`config.mk`:
```
export PLATFORM = asap7
export DESIGN_NAME = alu_control
export DESIGN_NICKNAME = d
export VERILOG_FILES = /design/src/rtl/alu_control.sv
export SDC_FILE = /design/constraint.sdc
export NUM_CORES = 1
export LEC_CHECK = 0
export BUFFER_PORTS_ARGS = -buffer_cell BUFx2_ASAP7_75t_R
export CORE_UTILIZATION = 48
export CORNER = TC
export DETAILED_ROUTE_END_ITERATION = 7
export HOLD_SLACK_MARGIN = 8.0
export PLACE_DENSITY = 0.76
export SKIP_CTS_REPAIR_TIMING = 1
export SYNTH_ARGS = -nofsm -noshare
export SYNTH_HDL_FRONTEND = slang
export SYNTH_SLANG_ARGS = --single-unit
```
`constraint.sdc`:
```
# times in ps, capacitances in fF
create_clock -name clk -period 210 [get_ports clk]
set_input_delay 10.5 -clock clk [delete_from_list [all_inputs] [get_ports clk]]
set_output_delay 10.5 -clock clk [all_outputs]
set_load 0.5 [all_outputs]
```
`src/rtl/alu_control.sv`:
```
// ALU control sequencer: decodes a requested funct into per-unit command codes
// for the ALU, shifter and multiplier and a select code for the result MUX.
// Single-cycle ops finish in one cycle. MULTU occupies 32 cycles and ends with
// a HI/LO write. Every output is a register, so start/funct never reach an
// output combinationally.
module alu_control (
  input  logic       clk,
  input  logic       reset,
  input  logic       start,
  input  logic [5:0] funct,
  output logic [5:0] SignaltoALU,
  output logic [5:0] SignaltoSHT,
  output logic [5:0] SignaltoMULTU,
  output logic [5:0] SignaltoMUX,
  output logic       busy,
  output logic       done,
  output logic       hilo_we,
  output logic       illegal
);

  localparam logic [5:0] FN_AND   = 6'b100100;
  localparam logic [5:0] FN_OR    = 6'b100101;
  localparam logic [5:0] FN_ADD   = 6'b100000;
  localparam logic [5:0] FN_SUB   = 6'b100010;
  localparam logic [5:0] FN_SLT   = 6'b101010;
  localparam logic [5:0] FN_SLL   = 6'b000000;
  localparam logic [5:0] FN_MULTU = 6'b011001;
  localparam logic [5:0] FN_MFHI  = 6'b010000;
  localparam logic [5:0] FN_MFLO  = 6'b010010;
  localparam logic [5:0] NOP      = 6'b111111;

  // The final multiply cycle is the one where the counter reads this value.
  localparam logic [5:0] MULT_LAST = 6'd31;

  typedef enum logic [1:0] {
    IDLE,
    SINGLE,
    MULT
  } state_t;

  state_t     state;
  state_t     state_next;
  logic [5:0] count;
  logic [5:0] count_next;
  logic [5:0] alu_next;
  logic [5:0] sht_next;
  logic [5:0] multu_next;
  logic [5:0] mux_next;
  logic       busy_next;
  logic       done_next;
  logic       hilo_next;
  logic       illegal_next;

  // State, counter and all outputs register the values decided below.
  always_ff @(posedge clk) begin
    if (reset) begin
      state         <= IDLE;
      count         <= 6'd0;
      SignaltoALU   <= NOP;
      SignaltoSHT   <= NOP;
      SignaltoMULTU <= NOP;
      SignaltoMUX   <= NOP;
      busy          <= 1'b0;
      done          <= 1'b0;
      hilo_we       <= 1'b0;
      illegal       <= 1'b0;
    end else begin
      state         <= state_next;
      count         <= count_next;
      SignaltoALU   <= alu_next;
      SignaltoSHT   <= sht_next;
      SignaltoMULTU <= multu_next;
      SignaltoMUX   <= mux_next;
      busy          <= busy_next;
      done          <= done_next;
      hilo_we       <= hilo_next;
      illegal       <= illegal_next;
    end
  end

  // Next-state and next-output decode; everything idles at NOP/0 unless a case claims it.
  always_comb begin
    state_next   = state;
    count_next   = count;
    alu_next     = NOP;
    sht_next     = NOP;
    multu_next   = NOP;
    mux_next     = NOP;
    busy_next    = 1'b0;
    done_next    = 1'b0;
    hilo_next    = 1'b0;
    illegal_next = 1'b0;

    case (state)
      IDLE: begin
        if (start) begin
          case (funct)
            FN_AND, FN_OR, FN_ADD, FN_SUB, FN_SLT: begin
              state_next = SINGLE;
              alu_next   = funct;
              mux_next   = funct;
              busy_next  = 1'b1;
              done_next  = 1'b1;
            end
            FN_SLL: begin
              state_next = SINGLE;
              sht_next   = funct;
              mux_next   = funct;
              busy_next  = 1'b1;
              done_next  = 1'b1;
            end
            FN_MFHI, FN_MFLO: begin
              state_next = SINGLE;
              mux_next   = funct;
              busy_next  = 1'b1;
              done_next  = 1'b1;
            end
            FN_MULTU: begin
              state_next = MULT;
              count_next = 6'd0;
              multu_next = FN_MULTU;
              busy_next  = 1'b1;
            end
            default: begin
              // Unsupported code: flag it and finish at once without leaving IDLE.
              illegal_next = 1'b1;
              done_next    = 1'b1;
            end
          endcase
        end
      end

      SINGLE: begin
        // The result was presented this cycle; a start arriving now is dropped.
        state_next = IDLE;
      end

      MULT: begin
        if (count == MULT_LAST) begin
          state_next = IDLE;
          count_next = 6'd0;
        end else begin
          count_next = count + 6'd1;
          multu_next = FN_MULTU;
          busy_next  = 1'b1;
          // The registered outputs show next cycle's values, so the
          // completion pulse is raised while the counter still reads 30.
          if (count == MULT_LAST - 6'd1) begin
            hilo_next = 1'b1;
            done_next = 1'b1;
          end
        end
      end

      default: begin
        state_next = IDLE;
        count_next = 6'd0;
      end
    endcase
  end

endmodule

```
==> results of run 1 <==
==> flip-flops by register name, summed over array words and instances, names as in the netlist <==
signal,cells
SignaltoMULTU,1
state,2
SignaltoSHT,6
SignaltoALU,6
count,6
illegal,1
hilo_we,1
busy,1
done,1
SignaltoMUX,6
==> stage by stage <==
step	cell area (um^2)	utilization (%)	worst slack [ps]	setup TNS (ps)	hold slack, ps
3_3_place_gp	23.37	59.57	9.865	0	36.18
2_1_floorplan	19.74	-	-1.831	-1.831	21.17
3_5_place_dp	23.37	59.57	3.358	0	36.88
5_1_grt	25.31	64.51	0.9821	0	14.87
4_1_cts	23.95	61.06	2.633	0	-22.12
6_report	25.31	64.51	6.373	0	15.79
==> worst max-delay path: stages (launching register included) <==
cell and delay [ps]:
DFFHQNx1 63, OR3x1 37, OR2x2 27, XNOR2x2 26, OA22x2 26, NOR2x1 10
==> synthesized netlist by cell type (all sizes together) <==
library cell	number
INV	35
DFFHQN	31
OR2	14
OR4	10
BUF	9
OA21	9
AND2	8
AO21	7
NAND2	7
OR3	5
AND4	4
NOR2	4
AOI21	3
AND3	1
AO31	1
AO32	1
AOI211	1
OA211	1
OA22	1
OAI21	1
OR5	1
TIEHI	1
XNOR2	1
==> where the power goes <==
part           switching, mW  internal (mW)  leakage, nW
Combinational         0.0168         0.0168         17.1
Sequential          0.000936          0.176         6.69
Clock                 0.0609         0.0327        0.563
Total                 0.0786          0.225         24.3
==> worst max path at each step <==
stage	startpoint	end	slack [ps]	cells after the start
after floorplan	count[1]$_SDFFE_PP0P_	count[4]$_SDFFE_PP0P_	-2	5
after CTS	count[2]$_SDFFE_PP0P_	count[4]$_SDFFE_PP0P_	3	5
final	count[2]$_SDFFE_PP0P_	count[4]$_SDFFE_PP0P_	6	5
after global placement	count[2]$_SDFFE_PP0P_	count[4]$_SDFFE_PP0P_	10	5
after detailed placement	count[2]$_SDFFE_PP0P_	count[4]$_SDFFE_PP0P_	3	5
after global routing	state[0]$_SDFFE_PP0P_	SignaltoALU[2]$_SDFF_PP1_	1	4
==> metal layers <==
layer / vias to the layer above / routed length (um) / GRT usage (%)
M2: 744 / 121 / 12.04
M5: 0 / 15 / 3.748
M7: - / 0 / 0
M6: 0 / 0 / 0
M1: 606 / - / -
M3: 101 / 172 / 11.60
M4: 26 / 41 / 3.751
==> area by class of cell <==
| type | count | area (um^2) | area share (%) |
|---|---|---|---|
| Clock buffer | 6 | 0.4374 | 1.728 |
| Clock inverter | 2 | 0.1458 | 0.5760 |
| Inverter | 35 | 1.531 | 6.048 |
| Multi-Input combinational cell | 80 | 8.179 | 32.32 |
| Sequential cell | 31 | 9.040 | 35.71 |
| Tap cell | 46 | 1.341 | 5.300 |
| Tie cell | 4 | 0.1750 | 0.6912 |
| Timing Repair Buffer | 59 | 4.461 | 17.63 |
==> logic make-up after synthesis <==
logic type / Yosys count / synth area share, %
other: 1 / 0.2244
and+or+nand+nor: 54 / 26.18
buffers and inverters: 44 / 12.04
xor gates and xnor gates: 1 / 0.8227
DFF: 31 / 46.37
AOI/OAI and AO/OA: 25 / 14.36
==> results.md, run 1 <==
* Required time of the critical path at 248 ps
* Grt total ovfl at 0
* Clk buf depth at 2
* Final cell count without fillers at 263
* FF-to-FF End: count[4]$_SDFFE_PP0P_
* Worst hold stages at 3
* Ys Warns at 1
* IO Count at 37
* Crit Path Category: reg2reg
* DR WL/cell at 1.335 um
* Fillcell total at 203
* Final Setup Violations at 0
* VDD IR max at 3.290 mV
* Total Routing Usage GR at 6.268%
* Final Critical Period at 203.6 ps
* Post-Syn Instances at 156
* Inserted Diodes at 0
* Slew headroom at 83.44%
* Post-Place Cells at 237
* Die width at 8.372 um
* P&R area growth vs syn at 29.85%
* Vias per std cell at 5.616
* Worst Tran Pin Value at 53.00 ps
* Most common cell after layout, fill and taps aside: BUFx2
* Avg Cell Area, Syn at 0.1250 um^2
* Root Buffer: BUFx2
* Vias at 1,477
* Vias in the first global route at 1,286
* Clk_skew at 5.652 ps
* Routed Antenna Nets at 0
* P_leak at 24.33 nW
* Status: finished, final reports clean
* H-tree depth at 2
* Min-Delay Startpoint: funct[5]
* Clock sink count at 31
* Core Region at 39.23 um^2
* DR iter-0 viols at 42
* Hold Vio Cnt, Final at 0
* Reg2Reg Depth at 5
* Clock Latency Late Sink at 52 ps
* RSZ-0062 raised after global routing: false
* Die Area at 70.09 um^2
* Share of post-route cells with drive strength above 1 at 49.31%
* Row count at 23
* DRC violations left at 0
* FF+latch count, synth at 31
* Hold Crit Endpoint: SignaltoSHT[0]$_SDFF_PP1_
* # nets final at 225
* Initial core utilization at 49.68%
* IO Port Bufs at 33
* TritonCTS clock tree: built
* Synth unique cells at 29
* Crit path arrival time at 241 ps
* CP Capture Type: flop
* Synth top area share at 46.37%
* DR pass1 iterations at 2
* Mapped Area at 19.49 um^2
* Final period util at 96.97%
* Crit path max fanout at 3
* Reg2Reg Setup Slack at 6 ps
* Power per cell area at 12,010 nW/um^2
* CTS Buf Count at 5
* FMAX at 4911 MHz
* HPWL after DPL at 257.6 um
* Pin count of the biggest net entering global routing at 11
* Final Power at 0.3040 mW
* Max-Cap Viols at 0
* Seq/Total Area, Yosys at 46.37%
* Cell taking the most area after synthesis: DFFHQNx1
* Die H at 8.372 um
* Setup crit start kind: flop
* Most frequent cells in the layout: 54 x BUFx2, 35 x INVx1, 31 x DFFHQNx1, 14 x OR2x2, 11 x BUFx3
* Cells taking the most area after synthesis: DFFHQNx1 46%, INVx1 7.9%, OR2x2 6.3%, OR4x1 5.2%, OA21x2 4.7%
* RR Startpoint: count[2]$_SDFFE_PP0P_
* Final WL at 351 um
* GP Congestion at 0.4923
* Hold/Removal Path Class: in2reg
* First-pass GRT wire length at 539 um
* Worst-path clk slew at 33 ps
* Count of pins over their slew limit at 0
Power figures use the tool's default switching activity.
==> run 2, diff against run 1 <==
ABC_AREA = 1   (was unset)
CORE_UTILIZATION = 49   (was 48)
PLACE_DENSITY = 0.77   (was 0.76)
==> run 2 against run 1 <==
Effect of this change: fmax rose by 2.3%; setup slack improved by 4.5 ps; die area rose by 4.0%; sequential power barely moved; largest cell class unchanged; highest routed layer unchanged.
==> results.md, run 2 <==
* Post-Syn Instances at 164 (was 156)
* Power per cell area at 12,910 nW/um^2 (was 12,010 nW/um^2)
* Post-Place Cells at 247 (was 237)
* Min-Delay Startpoint: funct[1] (was funct[5])
* Most common cell after layout, fill and taps aside: BUFx2 (unchanged)
* Final cell count without fillers at 271 (was 263)
* Grt total ovfl at 0 (unchanged)
* Crit path max fanout at 4 (was 3)
* First-pass GRT wire length at 543 um (was 539 um)
* FF-to-FF End: count[5]$_SDFFE_PP0P_ (was count[4]$_SDFFE_PP0P_)
* Share of post-route cells with drive strength above 1 at 42.67% (was 49.31%)
* Placed cell areas at 24.76 um^2 (was 23.37 um^2)
* H-tree depth at 2 (unchanged)
* Die width at 8.536 um (was 8.372 um)
* P&R area growth vs syn at 27.85% (was 29.85%)
* Hold/Removal Path Class: in2reg (unchanged)
* Vias in the first global route at 1,340 (was 1,286)
* Final period util at 94.83% (was 96.97%)
* Die Area at 72.86 um^2 (was 70.09 um^2)
* Fin area at 26.77 um^2 (was 25.31 um^2)
* Final WL at 333 um (was 351 um)
* Synth top area share at 43.18% (was 46.37%)
* Row count at 23 (unchanged)
* Vias at 1,398 (was 1,477)
* Worst hold stages at 3 (unchanged)
* Routed Antenna Nets at 0 (unchanged)
* Pin count of the biggest net entering global routing at 11 (unchanged)
* # nets final at 233 (was 225)
* FF+latch count, synth at 31 (unchanged)
* CTS Buf Count at 5 (unchanged)
* CP Capture Type: flop (unchanged)
* Inserted Diodes at 0 (unchanged)
* P_leak at 23.63 nW (was 24.33 nW)
* Fillcell total at 204 (was 203)
* DR iter-0 viols at 13 (was 42)
* Async set-reset flop share out of synthesis at 0% (unchanged)
* Slew headroom at 79.85% (was 83.44%)
* Count of pins over their slew limit at 0 (unchanged)
* Final Setup Violations at 0 (unchanged)
* Initial core utilization at 52.03% (was 49.68%)
* Reg2Reg Setup Slack at 11 ps (was 6 ps)
* Commonest cells post-synth: 36 x INVx1, 31 x DFFHQNx1, 13 x NAND2x1, 9 x AOI21x1, 9 x NOR2x1 (was 35 x INVx1, 31 x DFFHQNx1, 14 x OR2x2, 10 x OR4x1, 9 x OA21x2)
* Vias per std cell at 5.159 (was 5.616)
* Hold Crit Endpoint: SignaltoALU[1]$_SDFF_PP1_ (was SignaltoSHT[0]$_SDFF_PP1_)
* DR WL/cell at 1.229 um (was 1.335 um)
* Seq/Total Area, Yosys at 43.18% (was 46.37%)
* Clock Latency Late Sink at 51 ps (was 52 ps)
* Final hold slack at 11.03 ps (was 15.79 ps)
* Clock sink count at 31 (unchanged)
* Setup ws final at 10.86 ps (was 6.373 ps)
* FMAX at 5021 MHz (was 4911 MHz)
* Setup tns final at 0 ps (unchanged)
* RSZ-0062 raised after global routing: false (unchanged)
* DRC violations left at 0 (unchanged)
* Most frequent cells in the layout: 53 x BUFx2, 35 x INVx1, 31 x DFFHQNx1, 12 x NAND2x1, 10 x BUFx3 (was 54 x BUFx2, 35 x INVx1, 31 x DFFHQNx1, 14 x OR2x2, 11 x BUFx3)
* Synth unique cells at 32 (was 29)
* Clk_skew at 4.606 ps (was 5.652 ps)
* Avg Cell Area, Syn at 0.1277 um^2 (was 0.1250 um^2)
* Crit Path Category: reg2reg (unchanged)
* HPWL after DPL at 261 um (was 257.6 um)
* Die H at 8.536 um (was 8.372 um)
* Core Region at 40.24 um^2 (was 39.23 um^2)
* Hold Vio Cnt, Final at 0 (unchanged)
* Cell with the most instances after synthesis: INVx1 (unchanged)
* Setup crit start kind: flop (unchanged)
* IO Count at 37 (unchanged)
* Clk buf depth at 2 (unchanged)
* Final Power at 0.3455 mW (was 0.3040 mW)
* Worst-path clk slew at 31 ps (was 33 ps)
* Root Buffer: BUFx2 (unchanged)
* TritonCTS clock tree: built (unchanged)
* Cells taking the most area after synthesis: DFFHQNx1 43%, INVx1 7.5%, NAND2x1 5.4%, AOI21x1 5.0%, NAND2x2 4.9% (was DFFHQNx1 46%, INVx1 7.9%, OR2x2 6.3%, OR4x1 5.2%, OA21x2 4.7%)
* Final Critical Period at 199.1 ps (was 203.6 ps)
* Ys Warns at 1 (unchanged)
* Max-Cap Viols at 0 (unchanged)
* Reg2Reg Depth at 7 (was 5)
* IO Port Bufs at 33 (unchanged)
* Final core occ at 66.52% (was 64.51%)
* Mapped Area at 20.94 um^2 (was 19.49 um^2)
* Status: finished, final reports clean (unchanged)
* RR Startpoint: count[1]$_SDFFE_PP0P_ (was count[2]$_SDFFE_PP0P_)
* Worst Tran Pin Value at 64.48 ps (was 53.00 ps)
* VDD IR max at 4.893 mV (was 3.290 mV)
* Most used DFF post-synth: DFFHQNx1 (unchanged)
* GP Congestion at 0.5143 (was 0.4923)
* Pre-CTS setup slack at -1.710 ps (was 3.358 ps)
* Required time of the critical path at 251 ps (was 248 ps)
* Total Routing Usage GR at 6.019% (was 6.268%)
* Crit path arrival time at 240 ps (was 241 ps)
* Cell taking the most area after synthesis: DFFHQNx1 (unchanged)
* DR pass1 iterations at 2 (unchanged)
==> run 2: changes by cell type after synthesis, moves of 5 or more <==
cell and delta:
NOR2x1 +5, OR2x2 -13, NAND2x1 +7, NAND2x2 +6, AOI21x1 +6, NAND3x1 +6
OR4x1 -7, OA21x2 -6
==> run 2: where the power goes <==
part / switching (mW) / internal (mW)
combinational: 0.0287 / 0.0219
clock: 0.0612 / 0.0546
sequential: 0.00136 / 0.178
==> run 2: critical path, cell delays in order (launching register included) <==
cell	delay, ps
DFFHQNx1	58
INVx1	19
NAND2x1	22
INVx2	17
NAND2x2	17
NOR2x1	12
OR3x1	31
AOI21x1	12
==> run 2: worst max-delay path by stage <==
stage | startpoint | to | slack (ps)
after floorplan | count[0]$_SDFFE_PP0P_ | count[5]$_SDFFE_PP0P_ | 4
after global placement | count[1]$_SDFFE_PP0P_ | count[5]$_SDFFE_PP0P_ | 4
after detailed placement | count[1]$_SDFFE_PP0P_ | count[5]$_SDFFE_PP0P_ | -2
after CTS | count[1]$_SDFFE_PP0P_ | count[4]$_SDFFE_PP0P_ | -3
after global routing | count[1]$_SDFFE_PP0P_ | count[5]$_SDFFE_PP0P_ | 0.1
final | count[1]$_SDFFE_PP0P_ | count[5]$_SDFFE_PP0P_ | 11
==> run 2: layout make-up <==
class	count	area, um^2	share of cell area [%]
Inverter	44	2.202	8.224
Sequential cell	31	9.040	33.77
Multi-Input combinational cell	80	8.879	33.17
Tap cell	46	1.341	5.011
Tie cell	4	0.1750	0.6536
Clock buffer	7	0.6853	2.560
Timing Repair Buffer	58	4.374	16.34
Clock inverter	1	0.07290	0.2723
==> run 2: routing by layer <==
layer | wire, um | vias to the layer above | GRT usage (%)
M3 | 160 | 87 | 11.99
M7 | 0 | - | 0
M2 | 112 | 682 | 11.86
M4 | 43 | 22 | 3.664
M6 | 0 | 0 | 0
M1 | - | 607 | -
M5 | 17 | 0 | 1.984
==> run 2: logic make-up (layout without fill, tap and decap cells) <==
group / count (synthesis) / after routing / share of synthesized area, %
XOR/XNOR: 1 / 1 / 0.7660
buffers and inverters: 52 / 110 / 14.48
flip-flops: 31 / 31 / 43.18
AND/OR/NAND/NOR: 56 / 56 / 29.32
AO/OA/AOI/OAI: 23 / 23 / 12.05
other: 1 / 4 / 0.2089
==> run 3, diff against run 2 <==
CELL_PAD_IN_SITES_DETAIL_PLACEMENT = 0   (was unset)
CELL_PAD_IN_SITES_GLOBAL_PLACEMENT = 1   (was unset)
CORE_UTILIZATION = 38   (was 49)
PLACE_DENSITY = unset   (was 0.77)
PLACE_DENSITY_LB_ADDON = 0.1   (was unset)
==> run 3 against run 2 <==
Effect of this change: power is 1.8% lower; sequential power hardly changed; register-to-register slack worse by 3 ps; worst hold slack hardly changed; clock-buffer cell count is 1 higher; design area is 0.33% higher; combinational power is 1% lower; final cell count is 2.6% higher; utilization is 16 points lower; setup slack worse by 2.6 ps; largest cell class unchanged; clock power is 5% lower; routed wire length is 2.1% lower.
==> results.md, run 3 (synthesized netlist as in run 2, its figures left out) <==
* DR iter-0 viols at 7 (was 13)
* P&R area growth vs syn at 28.27% (was 27.85%)
* RSZ-0062 raised after global routing: false (unchanged)
* H-tree depth at 2 (unchanged)
* Total Routing Usage GR at 4.873% (was 6.019%)
* Most common cell after layout, fill and taps aside: BUFx2 (unchanged)
* Routed Antenna Nets at 0 (unchanged)
* DR pass1 iterations at 2 (unchanged)
* Hold Crit Endpoint: SignaltoMUX[2]$_SDFF_PP1_ (was SignaltoALU[1]$_SDFF_PP1_)
* Worst-path clk slew at 31 ps (about the same)
* Inserted Diodes at 0 (unchanged)
* HPWL after DPL at 256.1 um (was 261 um)
* Slew headroom at 79.81% (was 79.85%)
* Final Setup Violations at 0 (unchanged)
* Initial core utilization at 39.11% (was 52.03%)
* Setup crit start kind: flop (unchanged)
* Final period util at 96.05% (was 94.83%)
* Most frequent cells in the layout: 56 x BUFx2, 35 x INVx1, 31 x DFFHQNx1, 12 x NAND2x1 (was 53 x BUFx2, 35 x INVx1, 31 x DFFHQNx1, 12 x NAND2x1, 10 x BUFx3)
* Crit path arrival time at 241 ps (was 240 ps)
* Clock Latency Late Sink at 51 ps (about the same)
* Required time of the critical path at 249 ps (was 251 ps)
* Crit path max fanout at 4 (unchanged)
* FF-to-FF End: count[5]$_SDFFE_PP0P_ (unchanged)
* Post-Place Cells at 254 (was 247)
* RR Startpoint: count[1]$_SDFFE_PP0P_ (unchanged)
* Reg2Reg Setup Slack at 8 ps (was 11 ps)
* IO Count at 37 (unchanged)
* Reg2Reg Depth at 7 (unchanged)
* Min-Delay Startpoint: funct[2] (was funct[1])
* Max-Cap Viols at 0 (unchanged)
* Row count at 27 (was 23)
* VDD IR max at 3.484 mV (was 4.893 mV)
* FMAX at 4958 MHz (was 5021 MHz)
* Clk buf depth at 2 (unchanged)
* Vias per std cell at 4.856 (was 5.159)
* Setup tns final at 0 ps (unchanged)
* Grt total ovfl at 0 (unchanged)
* GP Congestion at 0.4981 (was 0.5143)
* Vias in the first global route at 1,295 (was 1,340)
* DRC violations left at 0 (unchanged)
* Pin count of the biggest net entering global routing at 10 (was 11)
* Hold Vio Cnt, Final at 0 (unchanged)
* Worst Tran Pin Value at 64.61 ps (was 64.48 ps)
* First-pass GRT wire length at 545 um (was 543 um)
* TritonCTS clock tree: built (unchanged)
* Die width at 9.422 um (was 8.536 um)
* IO Port Bufs at 33 (unchanged)
* Final Critical Period at 201.7 ps (was 199.1 ps)
* Clock sink count at 31 (unchanged)
* Share of post-route cells with drive strength above 1 at 42.41% (was 42.67%)
* Status: finished, final reports clean (unchanged)
* Core Region at 53.54 um^2 (was 40.24 um^2)
* Hold/Removal Path Class: in2reg (unchanged)
* Die Area at 88.77 um^2 (was 72.86 um^2)
* Final WL at 326 um (was 333 um)
* DR WL/cell at 1.173 um (was 1.229 um)
* Power per cell area at 12,630 nW/um^2 (was 12,910 nW/um^2)
* Clk_skew at 5.279 ps (was 4.606 ps)
* Worst hold stages at 4 (was 3)
* CTS Buf Count at 5 (unchanged)
* Final cell count without fillers at 278 (was 271)
* Vias at 1,350 (was 1,398)
* CP Capture Type: flop (unchanged)
* # nets final at 232 (was 233)
* Die H at 9.422 um (was 8.536 um)
* Crit Path Category: reg2reg (unchanged)
* P_leak at 23.22 nW (was 23.63 nW)
* Count of pins over their slew limit at 0 (unchanged)
* Root Buffer: BUFx2 (unchanged)
-- run 3: changes by cell type in the layout (fill, tap and decap cells not counted) --
cell	delta
BUFx4f	-1
BUFx2	+3
INVx3	-1
BUFx3	-2
-- run 3: layout make-up --
type | instances | area, um^2
clock buffer | 8 | 0.7144
tap | 54 | 1.575
fill | 298 | 26.68
sequential | 31 | 9.040
multi-input combinational | 80 | 8.879
timing repair buffer | 57 | 4.272
tie | 4 | 0.1750
inverter | 44 | 2.202
-- run 3: stage by stage --
stage          setup WS [ps]  cell area, um^2  total power, mW  util [%]  hold WS [ps]
2_1_floorplan          3.695            21.07           0.2195         -         11.00
3_3_place_gp           3.496            24.90           0.2318     46.51         38.51
3_5_place_dp         -0.5907            24.90           0.2320     46.51         39.39
4_1_cts              -0.2935            25.62           0.3380     47.85        -21.92
5_1_grt               0.5854            26.86           0.3504     50.16         8.320
6_report               8.297            26.86           0.3392     50.16         11.08
-- run 3: report_power, final --
part / internal [mW] / leakage, nW / switching (mW) / total [mW]
sequential: 0.178 / 6.71 / 0.00146 / 0.179
combinational: 0.0219 / 15.7 / 0.0282 / 0.0501
clock: 0.0533 / 0.784 / 0.0566 / 0.110
total: 0.253 / 23.2 / 0.0862 / 0.339
-- run 3: worst max-delay path by stage --
stage                     startpoint                     to  depth (start not counted)
6_report       count[1]$_SDFFE_PP0P_  count[5]$_SDFFE_PP0P_                          7
5_1_grt        count[1]$_SDFFE_PP0P_  count[5]$_SDFFE_PP0P_                          7
4_1_cts        count[1]$_SDFFE_PP0P_  count[4]$_SDFFE_PP0P_                          7
3_5_place_dp   count[1]$_SDFFE_PP0P_  count[5]$_SDFFE_PP0P_                          7
3_3_place_gp   count[1]$_SDFFE_PP0P_  count[5]$_SDFFE_PP0P_                          7
2_1_floorplan  count[0]$_SDFFE_PP0P_  count[5]$_SDFFE_PP0P_                          7
-- run 3: per-layer routing --
layer / GRT usage [%] / routed length, um / vias up
M1: - / - / 605
M2: 9.829 / 136 / 671
M3: 8.916 / 145 / 51
M4: 2.934 / 28 / 23
M5: 2.288 / 16 / 0
M6: 0 / 0 / 0
M7: 0 / 0 / -
-- run 3: worst max-delay path: stages (launching register included) --
cell and delay [ps]:
DFFHQNx1 57, INVx1 18, NAND2x1 24, INVx2 18
NAND2x2 17, NOR2x1 12, OR3x1 31, AOI21x1 12
